**src/rtl/linebuf_bank_sched_pkg.sv**
```systemverilog
// Shared constants, FSM encoding and bank-to-base mapping for the upsampling line RAM.
// Used by the scheduler and by the PAL writer / HD reader blocks.
package linebuf_pkg;

    localparam int NUM_BANKS   = 4;
    localparam int BANK_DEPTH  = 2048;
    localparam int ADDR_W      = 13;
    localparam int PRIME_LINES = 1;
    localparam int BANK_W      = $clog2(NUM_BANKS);
    localparam int OFFS_W      = $clog2(BANK_DEPTH);

    typedef enum logic {
        ST_PRIME = 1'b0,
        ST_RUN   = 1'b1
    } sched_state_e;

    // Banks are contiguous, so the base is the bank index in the top address bits.
    function automatic logic [ADDR_W-1:0] bank_base(input logic [BANK_W-1:0] bank);
        return {bank, {OFFS_W{1'b0}}};
    endfunction

endpackage

```
**src/rtl/linebuf_bank_sched_if.sv**
```systemverilog
// Event pulses in, RAM bases and status out, for the line-buffer bank scheduler.
// Debug counters exist only when LINEBUF_SCHED_STATS_EN is defined.
interface linebuf_bank_sched_if;
    import linebuf_pkg::*;

    logic              i_wr_commit;
    logic              i_rd_line_start;
    logic              i_frame_start;
    logic [ADDR_W-1:0] o_wr_base;
    logic [ADDR_W-1:0] o_rd_base;
    logic              o_rd_blank;
    logic              o_repeat;
    logic              o_drop;
    logic [BANK_W-1:0] o_pending;
`ifdef LINEBUF_SCHED_STATS_EN
    logic [15:0]       o_repeat_cnt;
    logic [15:0]       o_drop_cnt;

    modport slave (
        input  i_wr_commit, i_rd_line_start, i_frame_start,
        output o_wr_base, o_rd_base, o_rd_blank, o_repeat, o_drop, o_pending,
        output o_repeat_cnt, o_drop_cnt
    );
    modport master (
        output i_wr_commit, i_rd_line_start, i_frame_start,
        input  o_wr_base, o_rd_base, o_rd_blank, o_repeat, o_drop, o_pending,
        input  o_repeat_cnt, o_drop_cnt
    );
`else
    modport slave (
        input  i_wr_commit, i_rd_line_start, i_frame_start,
        output o_wr_base, o_rd_base, o_rd_blank, o_repeat, o_drop, o_pending
    );
    modport master (
        output i_wr_commit, i_rd_line_start, i_frame_start,
        input  o_wr_base, o_rd_base, o_rd_blank, o_repeat, o_drop, o_pending
    );
`endif
endinterface

```
**src/rtl/linebuf_bank_sched_sat_cnt.sv**
```systemverilog
// 16-bit event counter that sticks at all-ones; synchronous clear beats increment.
module linebuf_sat_cnt (
    input  logic        clk,
    input  logic        rst_n,
    input  logic        clr,
    input  logic        inc,
    output logic [15:0] cnt
);

    // Counter register with saturation
    always_ff @(posedge clk or negedge rst_n) begin
        if (!rst_n) begin
            cnt <= 16'h0000;
        end else if (clr) begin
            cnt <= 16'h0000;
        end else if (inc && (cnt != 16'hFFFF)) begin
            cnt <= cnt + 16'h0001;
        end else begin
            cnt <= cnt;
        end
    end

endmodule

```
**src/rtl/linebuf_bank_sched.sv**
```systemverilog
// Bank scheduler for the 4-bank PAL->HD line RAM: repeats or drops lines on rate mismatch.
// Optional repeat/drop counters under LINEBUF_SCHED_STATS_EN.
module linebuf_bank_sched
    import linebuf_pkg::*;
(
    input  logic                 clk,
    input  logic                 rst_n,
    linebuf_bank_sched_if.slave  bus
);

    localparam logic [BANK_W-1:0] ONE_S       = BANK_W'(1);
    localparam logic [BANK_W-1:0] MAX_PEND_S  = BANK_W'(NUM_BANKS - 2);
    localparam logic [BANK_W-1:0] PRIME_LIM_S = BANK_W'(PRIME_LINES);

    sched_state_e      state_r,   state_s;
    logic [BANK_W-1:0] rd_ptr_r,  rd_ptr_s;
    logic [BANK_W-1:0] wr_ptr_r,  wr_ptr_s;
    logic [BANK_W-1:0] pending_r, pending_s;
    logic              repeat_s,  drop_s;
    logic [ADDR_W-1:0] wr_base_r, rd_base_r;
    logic              blank_r,   repeat_r, drop_r;

    // Next-state: frame start overrides; read decision precedes commit decision
    always_comb begin
        state_s   = state_r;
        rd_ptr_s  = rd_ptr_r;
        wr_ptr_s  = wr_ptr_r;
        pending_s = pending_r;
        repeat_s  = 1'b0;
        drop_s    = 1'b0;
        if (bus.i_frame_start) begin
            wr_ptr_s  = rd_ptr_r + ONE_S;
            pending_s = '0;
            state_s   = ST_PRIME;
        end else begin
            if (bus.i_rd_line_start && (state_r == ST_RUN)) begin
                if (pending_r != '0) begin
                    rd_ptr_s  = rd_ptr_r + ONE_S;
                    pending_s = pending_r - ONE_S;
                end else begin
                    repeat_s  = 1'b1;
                end
            end else begin
                rd_ptr_s = rd_ptr_r;
            end
            // Commit sees the post-read pending so a full ring plus a read never drops
            if (bus.i_wr_commit) begin
                if (pending_s < MAX_PEND_S) begin
                    wr_ptr_s  = wr_ptr_r + ONE_S;
                    pending_s = pending_s + ONE_S;
                end else begin
                    drop_s    = 1'b1;
                end
            end else begin
                wr_ptr_s = wr_ptr_r;
            end
            case (state_r)
                ST_PRIME: begin
                    if (pending_s >= PRIME_LIM_S) begin
                        state_s = ST_RUN;
                    end else begin
                        state_s = ST_PRIME;
                    end
                end
                ST_RUN:   state_s = ST_RUN;
                default:  state_s = ST_PRIME;
            endcase
        end
    end

    // State and registered outputs
    always_ff @(posedge clk or negedge rst_n) begin
        if (!rst_n) begin
            state_r   <= ST_PRIME;
            rd_ptr_r  <= '0;
            wr_ptr_r  <= ONE_S;
            pending_r <= '0;
            rd_base_r <= '0;
            wr_base_r <= bank_base(ONE_S);
            blank_r   <= 1'b1;
            repeat_r  <= 1'b0;
            drop_r    <= 1'b0;
        end else begin
            state_r   <= state_s;
            rd_ptr_r  <= rd_ptr_s;
            wr_ptr_r  <= wr_ptr_s;
            pending_r <= pending_s;
            rd_base_r <= bank_base(rd_ptr_s);
            wr_base_r <= bank_base(wr_ptr_s);
            blank_r   <= (state_s == ST_PRIME);
            repeat_r  <= repeat_s;
            drop_r    <= drop_s;
        end
    end

    assign bus.o_wr_base  = wr_base_r;
    assign bus.o_rd_base  = rd_base_r;
    assign bus.o_rd_blank = blank_r;
    assign bus.o_repeat   = repeat_r;
    assign bus.o_drop     = drop_r;
    assign bus.o_pending  = pending_r;

`ifdef LINEBUF_SCHED_STATS_EN
    // Counters step on the same edge as the pulses they count
    linebuf_sat_cnt u_repeat_cnt (
        .clk   (clk),
        .rst_n (rst_n),
        .clr   (bus.i_frame_start),
        .inc   (repeat_s),
        .cnt   (bus.o_repeat_cnt)
    );

    linebuf_sat_cnt u_drop_cnt (
        .clk   (clk),
        .rst_n (rst_n),
        .clr   (bus.i_frame_start),
        .inc   (drop_s),
        .cnt   (bus.o_drop_cnt)
    );
`endif

endmodule

```
**src/flat_wrapper.sv**
```systemverilog
// flat-port wrapper written by rule: the top's interface ports become plain ports
module linebuf_bank_sched_flat import linebuf_pkg::*;
  (clk, rst_n, bus_i_wr_commit, bus_i_rd_line_start, bus_i_frame_start, bus_o_wr_base, bus_o_rd_base, bus_o_rd_blank, bus_o_repeat, bus_o_drop, bus_o_pending);
  linebuf_bank_sched_if bus_i ();
  input  logic clk;
  input  logic rst_n;
  input wire logic [$bits(bus_i.i_wr_commit)-1:0] bus_i_wr_commit;
  input wire logic [$bits(bus_i.i_rd_line_start)-1:0] bus_i_rd_line_start;
  input wire logic [$bits(bus_i.i_frame_start)-1:0] bus_i_frame_start;
  output wire logic [$bits(bus_i.o_wr_base)-1:0] bus_o_wr_base;
  output wire logic [$bits(bus_i.o_rd_base)-1:0] bus_o_rd_base;
  output wire logic [$bits(bus_i.o_rd_blank)-1:0] bus_o_rd_blank;
  output wire logic [$bits(bus_i.o_repeat)-1:0] bus_o_repeat;
  output wire logic [$bits(bus_i.o_drop)-1:0] bus_o_drop;
  output wire logic [$bits(bus_i.o_pending)-1:0] bus_o_pending;
  assign bus_i.i_wr_commit = bus_i_wr_commit;
  assign bus_i.i_rd_line_start = bus_i_rd_line_start;
  assign bus_i.i_frame_start = bus_i_frame_start;
  assign bus_o_wr_base = bus_i.o_wr_base;
  assign bus_o_rd_base = bus_i.o_rd_base;
  assign bus_o_rd_blank = bus_i.o_rd_blank;
  assign bus_o_repeat = bus_i.o_repeat;
  assign bus_o_drop = bus_i.o_drop;
  assign bus_o_pending = bus_i.o_pending;
  linebuf_bank_sched u_core (.clk(clk), .rst_n(rst_n), .bus(bus_i));
endmodule
```
**config.mk**
```make
export PLATFORM = ihp-sg13g2
export DESIGN_NAME = linebuf_bank_sched_flat
export DESIGN_NICKNAME = d
export VERILOG_FILES = /design/src/rtl/linebuf_bank_sched_pkg.sv /design/src/rtl/linebuf_bank_sched_if.sv /design/src/rtl/linebuf_bank_sched_sat_cnt.sv /design/src/rtl/linebuf_bank_sched.sv /design/src/flat_wrapper.sv
export SDC_FILE = /design/constraint.sdc
export NUM_CORES = 1
export LEC_CHECK = 0
export BUFFER_PORTS_ARGS = -buffer_cell sg13g2_buf_2
export CAP_MARGIN = 20
export CORE_AREA = 20 20 83 86
export CTS_CLUSTER_SIZE = 4
export DETAILED_ROUTE_END_ITERATION = 7
export DIE_AREA = 0 0 103 106
export GPL_TIMING_DRIVEN = 0
export SETUP_SLACK_MARGIN = 0.02
export SLEW_MARGIN = 20
export SYNTH_ARGS = -nofsm -noshare
export SYNTH_HDL_FRONTEND = slang
export SYNTH_HIERARCHICAL = 1
export SYNTH_SLANG_ARGS = --single-unit
```
**constraint.sdc**
```tcl
create_clock -name clk -period 1.72 [get_ports clk]
set_clock_uncertainty 0.15 [all_clocks]
set_input_delay 0.258 -clock clk [delete_from_list [all_inputs] [get_ports clk]]
set_output_delay 0.258 -clock clk [all_outputs]
set_load 0.005 [all_outputs]
```
# Word level (Yosys, flattened, before mapping)
# Cells that the tools add are included.
classes:
  add_sub_neg: 4
  multipliers: 0
  div_mod_pow: 0
  magnitude_cmp: 2
  n_eq_ne: 0
  shift: 0
  muxes: 19
  n_bitwise: 3
  reduce_logical: 6
op_table:
  columns: ["operator", "count"]
  rows:
  - ["two-way mux 2 bit", 10]
  - ["two-way mux 1 bit", 8]
  - ["adder 2 x 1 -> 2 bit (second input constant)", 3]
  - ["nonzero test 2 bit", 3]
  - ["NOT 1 bit", 3]
  - ["AND reduction 3 bit", 1]
  - ["greater-or-equal comparator 2 x 1 -> 1 bit (second input constant)", 1]
  - ["less-than comparator 2 bit (second input constant)", 1]
  - ["case mux 1 bit (2 select lines)", 1]
  - ["AND reduction 2 bit", 1]
  - ["subtractor 2 x 1 -> 2 bit (second input constant)", 1]
  - ["logical AND 1 bit", 1]
totals:
  regBits: 10
  latch_bits: 0
  ramBits: 0
  romBits: 0
  input_bits: 5
  wordCells: 41
  n_memories: 0

# Logic depth before layout (Yosys ltp)
# Gate-level depths: netlist of the first run.
depth:
  word_depth: 13
  depth_mapped: 4
  ltp_nobuf: 4

# Least setup slack after synthesis of the first run
# Ideal clock, no wire load.
synth_timing:
  kind: "input port to flip-flop"
  startpoint: "in bus_i_rd_line_start"
  endpoint: "reg u_core.wr_base_r[12], in the netlist u_core/bus.o_wr_base[12]"
  setup_ns: 0.118
  t_arrival_ns: 0.690
  t_required_ns: 1.452
  slack_ns: 0.762
  path_stages: 4
  path_cell_list: "nand3b_1 -> a21oi_2 -> xor2_1 -> mux2_1"
synth_via:
  elab_chain_len: 6
synth_lines:
  columns: ["item", "line", "text"]
  rows:
  - ["start, declared", "flat_wrapper.sv:8", "input wire logic [$bits(bus_i.i_rd_line_start)-1:0] bus_i_rd_line_start;"]
  - ["logical AND 1 bit", "linebuf_bank_sched.sv:36", "if (bus.i_rd_line_start && (state_r == ST_RUN)) begin"]
  - ["two-way mux 2 bit", "linebuf_bank_sched.sv:36", null]
  - ["two-way mux 2 bit", "linebuf_bank_sched.sv:31", "if (bus.i_frame_start) begin"]
  - ["less-than comparator 2 bit", "linebuf_bank_sched.sv:48", "if (pending_s < MAX_PEND_S) begin"]
  - ["nonzero test 2 bit (no line)", null, null]
  - ["AND reduction 2 bit (no line)", null, null]
  - ["end signal, assigned", "linebuf_bank_sched.sv:79", "wr_base_r <= bank_base(ONE_S);"]
  - ["end signal, assigned", "linebuf_bank_sched.sv:89", "wr_base_r <= bank_base(wr_ptr_s);"]
  - ["end, declared", "linebuf_bank_sched.sv:20", "logic [ADDR_W-1:0] wr_base_r, rd_base_r;"]
# Every way passes these cells. The select of a mux whose other input is x is not followed.
# A chain may end at the register's enable or synchronous reset.

# Worst setup path after layout of the first run
layout_timing:
  startpoint: "reg u_core.pending_r[0], in the netlist u_core/bus.o_pending[0]"
  endpoint: "reg u_core.wr_base_r[11], in the netlist u_core/bus.o_wr_base[11]"
layout_via:
  elab_chain_len: 7
  elab_cells_between_ends: 8
layout_lines:
  columns: ["item", "line", "text"]
  rows:
  - ["start, declared", "linebuf_bank_sched.sv:18", "logic [BANK_W-1:0] pending_r, pending_s;"]
  - ["start signal, assigned", "linebuf_bank_sched.sv:87", "pending_r <= pending_s;"]
  - ["subtractor 2 x 1 -> 2 bit / nonzero test 2 bit (equally long branches)", "linebuf_bank_sched.sv:39, linebuf_bank_sched.sv:37", null]
  - ["two-way mux 2 bit", "linebuf_bank_sched.sv:37", "if (pending_r != '0) begin"]
  - ["two-way mux 2 bit *", "linebuf_bank_sched.sv:36", null]
  - ["two-way mux 2 bit *", "linebuf_bank_sched.sv:31", null]
  - ["less-than comparator 2 bit *", "linebuf_bank_sched.sv:48", null]
  - ["nonzero test 2 bit (no line) *", null, null]
  - ["AND reduction 2 bit (no line) *", null, null]
# Mark *: on every way between the ends. The rest lies on a longest branch, timed or not. The select of a mux whose other input is x is not followed.

==> results of run 1 <==
-- final cells by class --
cell class | instances | share of cell area
Sequential cell | 10 | 0.374
Multi-Input combinational cell | 30 | 0.237
Buffer | 23 | 0.129
Tie cell | 22 | 0.122
Timing Repair Buffer | 15 | 0.0999
Clock buffer | 3 | 0.0208
Inverter | 4 | 0.0166
-- stage by stage --
stage	power [mW]	worst slack, ps
2_1_floorplan	0.501	762
3_3_place_gp	0.557	626
3_5_place_dp	0.566	580
4_1_cts	0.644	668
5_1_grt	0.674	570
6_report	0.638	664
-- power breakdown --
group          switching (mW)  internal (mW)
registers              0.0315          0.384
clock network          0.0447         0.0346
logic                  0.0608         0.0821
-- cells by family after synthesis --
family / after synthesis / share of synthesized area
flip-flops: 10 / 0.491
multiplexers: 1 / 0.0182
other: 1 / 0.00727
XOR/XNOR: 5 / 0.0727
AND/OR/NAND/NOR: 15 / 0.133
AO/OA/AOI/OAI: 9 / 0.0873
buffers and inverters: 27 / 0.191
-- sequential cells by signal, summed over array words and instances (netlist names) --
name and cells:
u_core/bus.o_wr_base 2, u_core/bus.o_pending 2, u_core/state_r 1, u_core/bus.o_drop 1, u_core/bus.o_rd_base 2, u_core/bus.o_rd_blank 1
u_core/bus.o_repeat 1
-- synth_stat cells --
cell type	count
mux2_1	1
nor4_1	1
inv_1	4
tielo	1
nor2_1	3
and2_1	1
nand2b_1	1
nand3b_1	1
xor2_1	3
buf_1	22
and3_1	1
nand2_1	4
a21oi_1	5
buf_2	1
dfrbpq_1	10
o21ai_1	3
a21oi_2	1
nor3_1	2
nor2b_1	1
xnor2_1	2
-- worst max path at each step --
stage | from | endpoint | cells after the start
final | u_core/bus.o_pending[0] | u_core/bus.o_wr_base[11] | 4
after global routing | u_core/bus.o_pending[0] | u_core/bus.o_wr_base[11] | 4
after CTS | u_core/bus.o_pending[1] | u_core/bus.o_rd_base[12] | 5
after detailed placement | bus_i_frame_start | u_core/bus.o_rd_base[12] | 5
after global placement | bus_i_rd_line_start | u_core/bus.o_rd_base[12] | 5
after floorplan | bus_i_rd_line_start | u_core/bus.o_wr_base[12] | 4
-- routing by layer --
layer   GRT usage  wire [um]  vias up
Metal4          0          0        0
Metal5          0          0        -
Metal2     0.0699       1040      181
Metal1          -          -      259
Metal3     0.0517       1110        0
-- placed cells by master (no fill, tap or decap), drive strengths merged --
cell / Yosys / layout
a21oi: 6 / 6
and2: 1 / 1
and3: 1 / 1
buf: 23 / 41
dfrbpq: 10 / 10
inv: 4 / 4
mux2: 1 / 1
nand2: 4 / 4
nand2b: 1 / 1
nand3b: 1 / 1
nor2: 3 / 3
nor2b: 1 / 1
nor3: 2 / 2
nor4: 1 / 1
o21ai: 3 / 3
tielo: 1 / 22
xnor2: 2 / 2
xor2: 3 / 3
-- critical path, stage by stage, from the launching register on --
cell,delay [ps]
dfrbpq_1,230
nand3b_1,230
a21oi_1,140
xnor2_1,80
o21ai_1,100
==> summary.md, run 1 <==
| Metric | Value |
|---|---|
| First-pass GRT wire length | `3360 um` |
| WHS Path Cells | `2` |
| Synthesized area per cell | `14.7 um^2` |
| Worst-case reg-to-reg path depth | `4` |
| Total negative slack | `0 ps` |
| Synth warn | `4` |
| Synth cell types | `20` |
| Largest net degree at the start of global routing | `9` |
| Final wirelength | `2150 um` |
| Flop2flop setup slack | `660 ps` |
| Io pins | `36` |
| Crit. End Element | `flip-flop` |
| Slew Viols, Final | `0` |
| Clock Latency Late Sink | `160 ps` |
| Max FO, Critical Path | `7` |
| Mapped Area | `998 um^2` |
| DRC Markers | `0` |
| Hold Path Sink | `u_core/bus.o_wr_base[11]` |
| Filler Cell Count | `248` |
| Core Util, Final | `0.347` |
| Clock-pin slew on the worst setup and hold paths | `50 ps` |
| Fin area | `1310 um^2` |
| Layout area overhead | `31.1%` |
| Synth area leader | `dfrbpq_1` |
| # nets final | `114` |
| Crit share post-route | `0.614` |
| CTS tree | `done` |
| CTS Root Cell | `buf_2` |
| PwrDens | `488 nW/um^2` |
| RSZ-0062 raised after global routing | `no` |
| CTS resizes | `0` |
| Worst slew margin | `0.914` |
| Hold_sp | `bus_i_frame_start` |
| Multi-input logic area | `310 um^2` |
| Post-route ant nets | `0` |
| CTS Hold Bufs | `0` |
| Layout Cells excl Fill | `107` |
| Antenna Cells | `0` |
| CP arrival | `930 ps` |
| Post-synth top area share | `0.491` |
| Syn Inst Count | `68` |
| Setup CP Type | `flip-flop to flip-flop` |
| Final Hold Viols | `0` |
| Vias in the first global route | `502` |
| Worst EP required | `1600 ps` |
| Fmax | `947 MHz` |
| Ranking of synthesized cells by area | `dfrbpq_1 49%, buf_1 16%, a21oi_1 4.5%` |
| CTS Buffer Depth | `2` |
| Via density | `4.11` |
| Share of layout cells above drive strength 1 | `0.159` |
| LEAKAGE | `160 nW` |
| Total GRT Usage | `0.0298` |
| Wire per inst | `20.1 um` |
| Max_cap viols | `0` |
| Final hold slack | `107 ps` |
| Max-fanout violation count | `0` |
| DR pass1 iterations | `3` |
| Initial Utilization | `0.264` |
| Vias | `440` |
| Core area | `3770 um^2` |
| Post-synthesis sequential area ratio | `0.491` |
| Crit path launch type | `flip-flop` |
| Die width | `103 um` |
| Placed cells | `104` |
| DRT iter0 DRCs | `22` |
| DP HPWL | `1890 um` |
| Antenna violations before repair | `0` |
| Post-CTS Setup Bufs | `0` |
| Clk sinks | `10` |
| Worst r2r dst | `u_core/bus.o_wr_base[11]` |
| Hold Crit Class | `primary input to flip-flop` |
| H-tree levels | `1` |
| Worst-Margin Slew | `216 ps` |
| Num CTS Buffers | `3` |
| Max rail drop VDD | `1320 uV` |
| Global placement routability congestion | `0.576` |
| Standard-cell rows | `16` |
| FF+latch area | `490 um^2` |
| Die area | `10900 um^2` |
| Final setup viols | `0` |
| GR Overflow Total | `0` |
| Worst r2r src | `u_core/bus.o_pending[0]` |
| N_taps | `0` |
| Post-placement cell area | `1280 um^2` |
| Status | `finished clean` |
| Die Ht | `106 um` |
| Yosys reg bits | `10` |
| Port-buffer cells | `12` |
| Final min period | `1060 ps` |
No activity file was read; power rests on OpenSTA's default activity.
==> inputs of run 2 (changes only) <==
Clock period 1.72 ns to 1.1 ns, I/O delays scaled along.
==> run 2 against run 1 <==
Net effect:
- non-clock buffer count is 1 higher
- worst hold slack lost 94 ps
- worst setup slack lost 590 ps
- final cell count is 0.93% higher
- first-iteration DRC count rose by 32%
- sequential cell count is the same
- critical path type unchanged
- largest cell class unchanged
==> summary.md, run 2 (synthesis results as in run 1) <==
| Metric | Value |
|---|---|
| Status | `finished clean` |
| Final Hold Viols | `0 (unchanged)` |
| Total GRT Usage | `0.0298 (unchanged)` |
| Worst-Margin Slew | `227 ps (+10.2 ps)` |
| N_taps | `0 (unchanged)` |
| Flop2flop setup slack | `70 ps (-590 ps)` |
| Global placement routability congestion | `0.576 (unchanged)` |
| Fin area | `1330 um^2 (+1.9%)` |
| Core area | `3770 um^2 (unchanged)` |
| Final setup margin | `71.9 ps (-592 ps)` |
| Clock-pin slew on the worst setup and hold paths | `60 ps (about the same)` |
| Hold Crit Class | `primary input to flip-flop` |
| First-pass GRT wire length | `3360 um (unchanged)` |
| Worst EP required | `990 ps (-610 ps)` |
| Max_cap viols | `0 (unchanged)` |
| Slew Viols, Final | `0 (unchanged)` |
| Most common cell after layout, fill and taps aside | `buf_1` |
| Die area | `10900 um^2 (unchanged)` |
| Port-buffer cells | `12 (unchanged)` |
| Clk sinks | `10 (unchanged)` |
| Post-route ant nets | `0 (unchanged)` |
| Vias in the first global route | `502 (unchanged)` |
| Overall Power | `1.00 mW (+57%)` |
| PwrDens | `752 nW/um^2 (+54%)` |
| Antenna Cells | `0 (unchanged)` |
| Crit share post-route | `0.935 (+0.321)` |
| Crit path launch type | `flip-flop` |
| CTS Buffer Depth | `2 (unchanged)` |
| Share of layout cells above drive strength 1 | `0.194 (+0.0356)` |
| H-tree levels | `1 (unchanged)` |
| Wire per inst | `20.1 um (-0.19%)` |
| Place WS | `53.4 ps (-527 ps)` |
| LEAKAGE | `158 nW (-1.2%)` |
| Via density | `4.10 (-0.25%)` |
| Final hold slack | `12.5 ps (-94.0 ps)` |
| Vias | `443 (+0.68%)` |
| Crit. End Element | `flip-flop` |
| Post-placement cell area | `1280 um^2 (unchanged)` |
| Largest net degree at the start of global routing | `9 (unchanged)` |
| Die width | `103 um (unchanged)` |
| GR Overflow Total | `0 (unchanged)` |
| Layout area overhead | `33.6%` |
| # nets final | `115 (+0.88%)` |
| Antenna violations before repair | `0 (unchanged)` |
| Final wirelength | `2170 um (+0.74%)` |
| Clock Latency Late Sink | `160 ps (about the same)` |
| Most frequent cells in the layout | `26 x buf_1, 22 x tielo, 16 x buf_2, 9 x dfrbpq_1` |
| Fmax | `973 MHz (+2.7%)` |
| Final min period | `1030 ps (-27.6 ps)` |
| Setup CP Type | `flip-flop to flip-flop` |
| CTS tree | `done` |
| Max-fanout violation count | `0 (unchanged)` |
| Final setup viols | `0 (unchanged)` |
| Die Ht | `106 um (unchanged)` |
| DR pass1 iterations | `4 (+1)` |
| Io pins | `36 (unchanged)` |
| Standard-cell rows | `16 (unchanged)` |
| Max FO, Critical Path | `7 (unchanged)` |
| CTS Hold Bufs | `0 (unchanged)` |
| RSZ-0062 raised after global routing | `yes` |
| Initial Utilization | `0.264 (unchanged)` |
| DRC Markers | `0 (unchanged)` |
| DRT iter0 DRCs | `29 (+32%)` |
| CP arrival | `920 ps (about the same)` |
| Max rail drop VDD | `2060 uV (+56%)` |
| CTS Root Cell | `buf_2` |
| Worst slew margin | `0.910 (-0.00405)` |
| DP HPWL | `1890 um (unchanged)` |
| Num CTS Buffers | `3 (unchanged)` |
-- run 2: cell types whose count changed in the layout (fill, tap and decap cells not counted), sizes merged --
cell,before,now
buf,41,42
-- run 2: worst max-delay path, cell delays in order, from the launching register on --
cell and delay, ps:
dfrbpq_2 210, nand3b_1 240, a21oi_2 100, xor2_1 110, mux2_1 100
-- run 2: metrics by stage --
stage	std cells	setup TNS, ps	util
finish	108	0	0.353
global route	108	-6.36	0.353
CTS	107	0	0.347
detailed placement	104	0	0.339
global placement	101	0	0.334
floorplan	89	0	-
-- run 2: power by group --
| part | total, mW | internal [mW] | switching (mW) |
|---|---|---|---|
| combinational | 0.228 | 0.130 | 0.0978 |
| clock | 0.124 | 0.0542 | 0.0700 |
| sequential | 0.651 | 0.602 | 0.0491 |
| total | 1.00 | 0.786 | 0.217 |
-- run 2: path summary, 6_finish.rpt --
kind / start / to / cells after the start
setup / recovery: u_core/bus.o_pending[0] / u_core/bus.o_wr_base[12] / 4
hold / removal: bus_i_frame_start / u_core/bus.o_wr_base[11] / 2
setup reg to reg: u_core/bus.o_pending[0] / u_core/bus.o_wr_base[12] / 4
hold reg to reg: u_core/bus.o_pending[0] / u_core/bus.o_repeat / 1
max in group asynchronous: rst_n / u_core/bus.o_pending[0] / 2
min in group asynchronous: rst_n / u_core/bus.o_wr_base[12] / 1
-- run 2: routing by layer --
metal | track usage | wire length [um]
Metal2 | 0.0699 | 1070
Metal3 | 0.0517 | 1100
Metal4 | 0 | 0
Metal5 | 0 | 0
-- run 2: timing repair --
action | 4_1_cts | 5_1_grt
setup buffers | 0 | 1
setup endpoints to repair | 0 | 4
endpoints found under the hold margin | 0 | 0
resized for setup | 0 | 4
-- run 2: final cells by class --
cell class,instances,area (um^2)
Sequential cell,10,492
Buffer,23,169
Tie cell,22,160
Clock buffer,3,27.2
Inverter,4,21.8
Timing Repair Buffer,16,138
Fill cell,248,2440
Multi-Input combinational cell,30,327
==> inputs of run 3 (changes only) <==
Settings changed: ABC_AREA set to 1.
==> run 3 against run 2 <==
Net effect:
- sequential power fell by 1%
- non-clock buffer count fell by 3
- worst hold slack improved by 26 ps
- final cell count rose by 6.5%
- synthesized cell count rose by 13%
- total power barely moved
- critical endpoint is now u_core/bus.o_wr_base[11]
- largest cell class unchanged
==> summary.md, run 3 <==
| Metric | Value |
|---|---|
| Io pins | `36 (unchanged)` |
| Most frequent cells in the layout | `23 x buf_1, 22 x tielo, 16 x buf_2, 13 x nand2_1, 10 x dfrbpq_1` |
| Worst-case reg-to-reg path depth | `7 (+3)` |
| Mapped Area | `1050 um^2 (+4.9%)` |
| Total GRT Usage | `0.0300 (+0.000193)` |
| Fin area | `1350 um^2 (+1.4%)` |
| Max-fanout violation count | `0 (unchanged)` |
| Crit share post-route | `0.845 (-0.0895)` |
| DR pass1 iterations | `4 (unchanged)` |
| Synth cell types | `19 (-5.0%)` |
| Place WS | `181 ps (+127 ps)` |
| Share of layout cells above drive strength 1 | `0.209 (+0.0143)` |
| CTS Hold Bufs | `0 (unchanged)` |
| Standard-cell rows | `16 (unchanged)` |
| Final Hold Viols | `0 (unchanged)` |
| Port-buffer cells | `13 (+1)` |
| Final setup viols | `0 (unchanged)` |
| Overall Power | `1.00 mW (about the same)` |
| Status | `finished clean` |
| GR Overflow Total | `0 (unchanged)` |
| Crit. End Element | `flip-flop` |
| Multi-input logic area | `350 um^2 (+7.2%)` |
| Post-synthesis sequential area ratio | `0.468 (-0.0230)` |
| Syn Inst Count | `77 (+13%)` |
| Ys flop type | `dfrbpq_1` |
| LEAKAGE | `154 nW (-2.5%)` |
| Fmax | `1080 MHz (+11%)` |
| Clk sinks | `10 (unchanged)` |
| CTS tree | `done` |
| Clock-pin slew on the worst setup and hold paths | `60 ps (about the same)` |
| Worst EP required | `1000 ps (about the same)` |
| Worst-Margin Slew | `228 ps (+1.93 ps)` |
| Vias in the first global route | `501 (-0.20%)` |
| FF+latch area | `490 um^2 (-0.37%)` |
| Die area | `10900 um^2 (unchanged)` |
| Ranking of synthesized cells by area | `dfrbpq_1 47%, buf_1 15%, nand2_1 9.0%` |
| RSZ-0062 raised after global routing | `no` |
| Die width | `103 um (unchanged)` |
| Yosys reg bits | `10 (unchanged)` |
| DR WL Metal4 | `0 um (unchanged)` |
| Most common cell after layout, fill and taps aside | `buf_1` |
| Clock Latency Late Sink | `160 ps (about the same)` |
| WL Metal3 | `975 um (-12%)` |
| CTS Buffer Depth | `2 (unchanged)` |
| Hold Crit Class | `primary input to asynchronous set/reset pin` |
| Vias | `466 (+5.2%)` |
| PwrDens | `742 nW/um^2 (-1.4%)` |
| Max rail drop VDD | `4100 uV (+98%)` |
| Core Util, Final | `0.358 (+0.00481)` |
| Antenna Cells | `0 (unchanged)` |
| Final setup margin | `170 ps (+98.5 ps)` |
| Slew Viols, Final | `0 (unchanged)` |
| DP HPWL | `1950 um (+3.0%)` |
| Final wirelength | `2230 um (+2.6%)` |
| DRT iter0 DRCs | `22 (-24%)` |
| Synth top cells by count | `22 x buf_1, 13 x nand2_1, 10 x dfrbpq_1` |
| Synth warn | `4 (unchanged)` |
| N_taps | `0 (unchanged)` |
| Most numerous cell in the Yosys netlist | `buf_1` |
| CTS resizes | `0 (unchanged)` |
| DRC Markers | `0 (unchanged)` |
| Crit path launch type | `flip-flop` |
| Synthesized area per cell | `13.6 um^2 (-7.4%)` |
| Setup CP Type | `flip-flop to flip-flop` |
| Metal2 WL | `1250 um (+17%)` |
| Antenna violations before repair | `0 (unchanged)` |
| CTS Root Cell | `buf_2` |
| Largest net degree at the start of global routing | `9 (unchanged)` |
| H-tree levels | `1 (unchanged)` |
| Post-placement cell area | `1320 um^2 (+3.4%)` |
| Core area | `3770 um^2 (unchanged)` |
| Worst slew margin | `0.909 (about the same)` |
| Max FO, Critical Path | `5 (-2)` |
| Post-route ant nets | `0 (unchanged)` |
| Initial Utilization | `0.277 (+0.0130)` |
| Layout area overhead | `29.1%` |
| Num CTS Buffers | `3 (unchanged)` |
| Filler Cell Count | `261 (+5.2%)` |
| Via density | `4.05 (-1.2%)` |
| Global placement routability congestion | `0.527 (-8.6%)` |
| Final min period | `930 ps (-98.5 ps)` |
| Post-CTS Setup Bufs | `0 (unchanged)` |
| # nets final | `122 (+6.1%)` |
| Post-synth top area share | `0.468 (-0.0230)` |
| CP arrival | `830 ps (-90 ps)` |
| Die Ht | `106 um (unchanged)` |
| Wire per inst | `19.4 um (-3.6%)` |
| First-pass GRT wire length | `3400 um (+1.3%)` |
| Total negative slack | `0 ps (unchanged)` |
| Synth area leader | `dfrbpq_1` |
| Max_cap viols | `0 (unchanged)` |
==> run 3: cell types whose count changed after synthesis, moves of 2 or more <==
cell and change:
nand2_2 +4, nor3_1 -2, nand3_1 +3, xor2_1 -2, a21oi_1 -2, nand2_1 +9
==> run 3: cell families after synthesis <==
family	count (synthesis)	synth area share
other	1	0.00693
DFF	10	0.468
AOI/OAI and AO/OA	6	0.0520
and+or+nand+nor	29	0.241
xor gates and xnor gates	3	0.0416
buffers and inverters	28	0.191
==> run 3: worst paths after layout <==
| path | start | to | slack [ps] |
|---|---|---|---|
| worst max-delay path | u_core/bus.o_pending[0] | u_core/bus.o_wr_base[11] | 170 |
| worst min-delay path | rst_n | u_core/bus.o_repeat | 40 |
| worst max register to register | u_core/bus.o_pending[0] | u_core/bus.o_wr_base[11] | 170 |
| worst min register to register | u_core/bus.o_rd_base[11] | u_core/bus.o_rd_base[11] | 180 |
| max in group asynchronous | rst_n | u_core/bus.o_rd_blank | 470 |
| min in group clk | bus_i_frame_start | u_core/bus.o_rd_blank | 40 |
==> run 3: worst max-delay path, stage by stage (launching register included) <==
cell and delay (ps):
dfrbpq_1 240, inv_4 40, nand3_1 100, nand2_2 70, nand2_2 70, nand2_1 60, nand2_1 50, nand2_1 30
==> run 3: layout make-up <==
class                           instances  area share
Tie cell                               22       0.118
Multi-Input combinational cell         38       0.259
Timing Repair Buffer                   14      0.0926
Buffer                                 22       0.118
Clock buffer                            3      0.0201
Inverter                                6      0.0295
Sequential cell                        10       0.362
==> run 3: routing by layer <==
layer / vias up / global-route usage / share of wire
Metal4: 0 / 0 / 0
Metal3: 0 / 0.0464 / 0.44
Metal1: 279 / - / -
Metal2: 187 / 0.0782 / 0.56
Metal5: - / 0 / 0
==> run 3: per-stage QoR <==
stage,hold slack [ps],std cells
CTS,38.3,115
floorplan,72.0,98
detailed placement,165,112
global route,28.3,115
finish,38.1,115
global placement,158,111
==> run 3: power by group <==
part / internal, mW / switching, mW
combinational: 0.117 / 0.115
clock: 0.0542 / 0.0731
sequential: 0.594 / 0.0487
total: 0.766 / 0.237
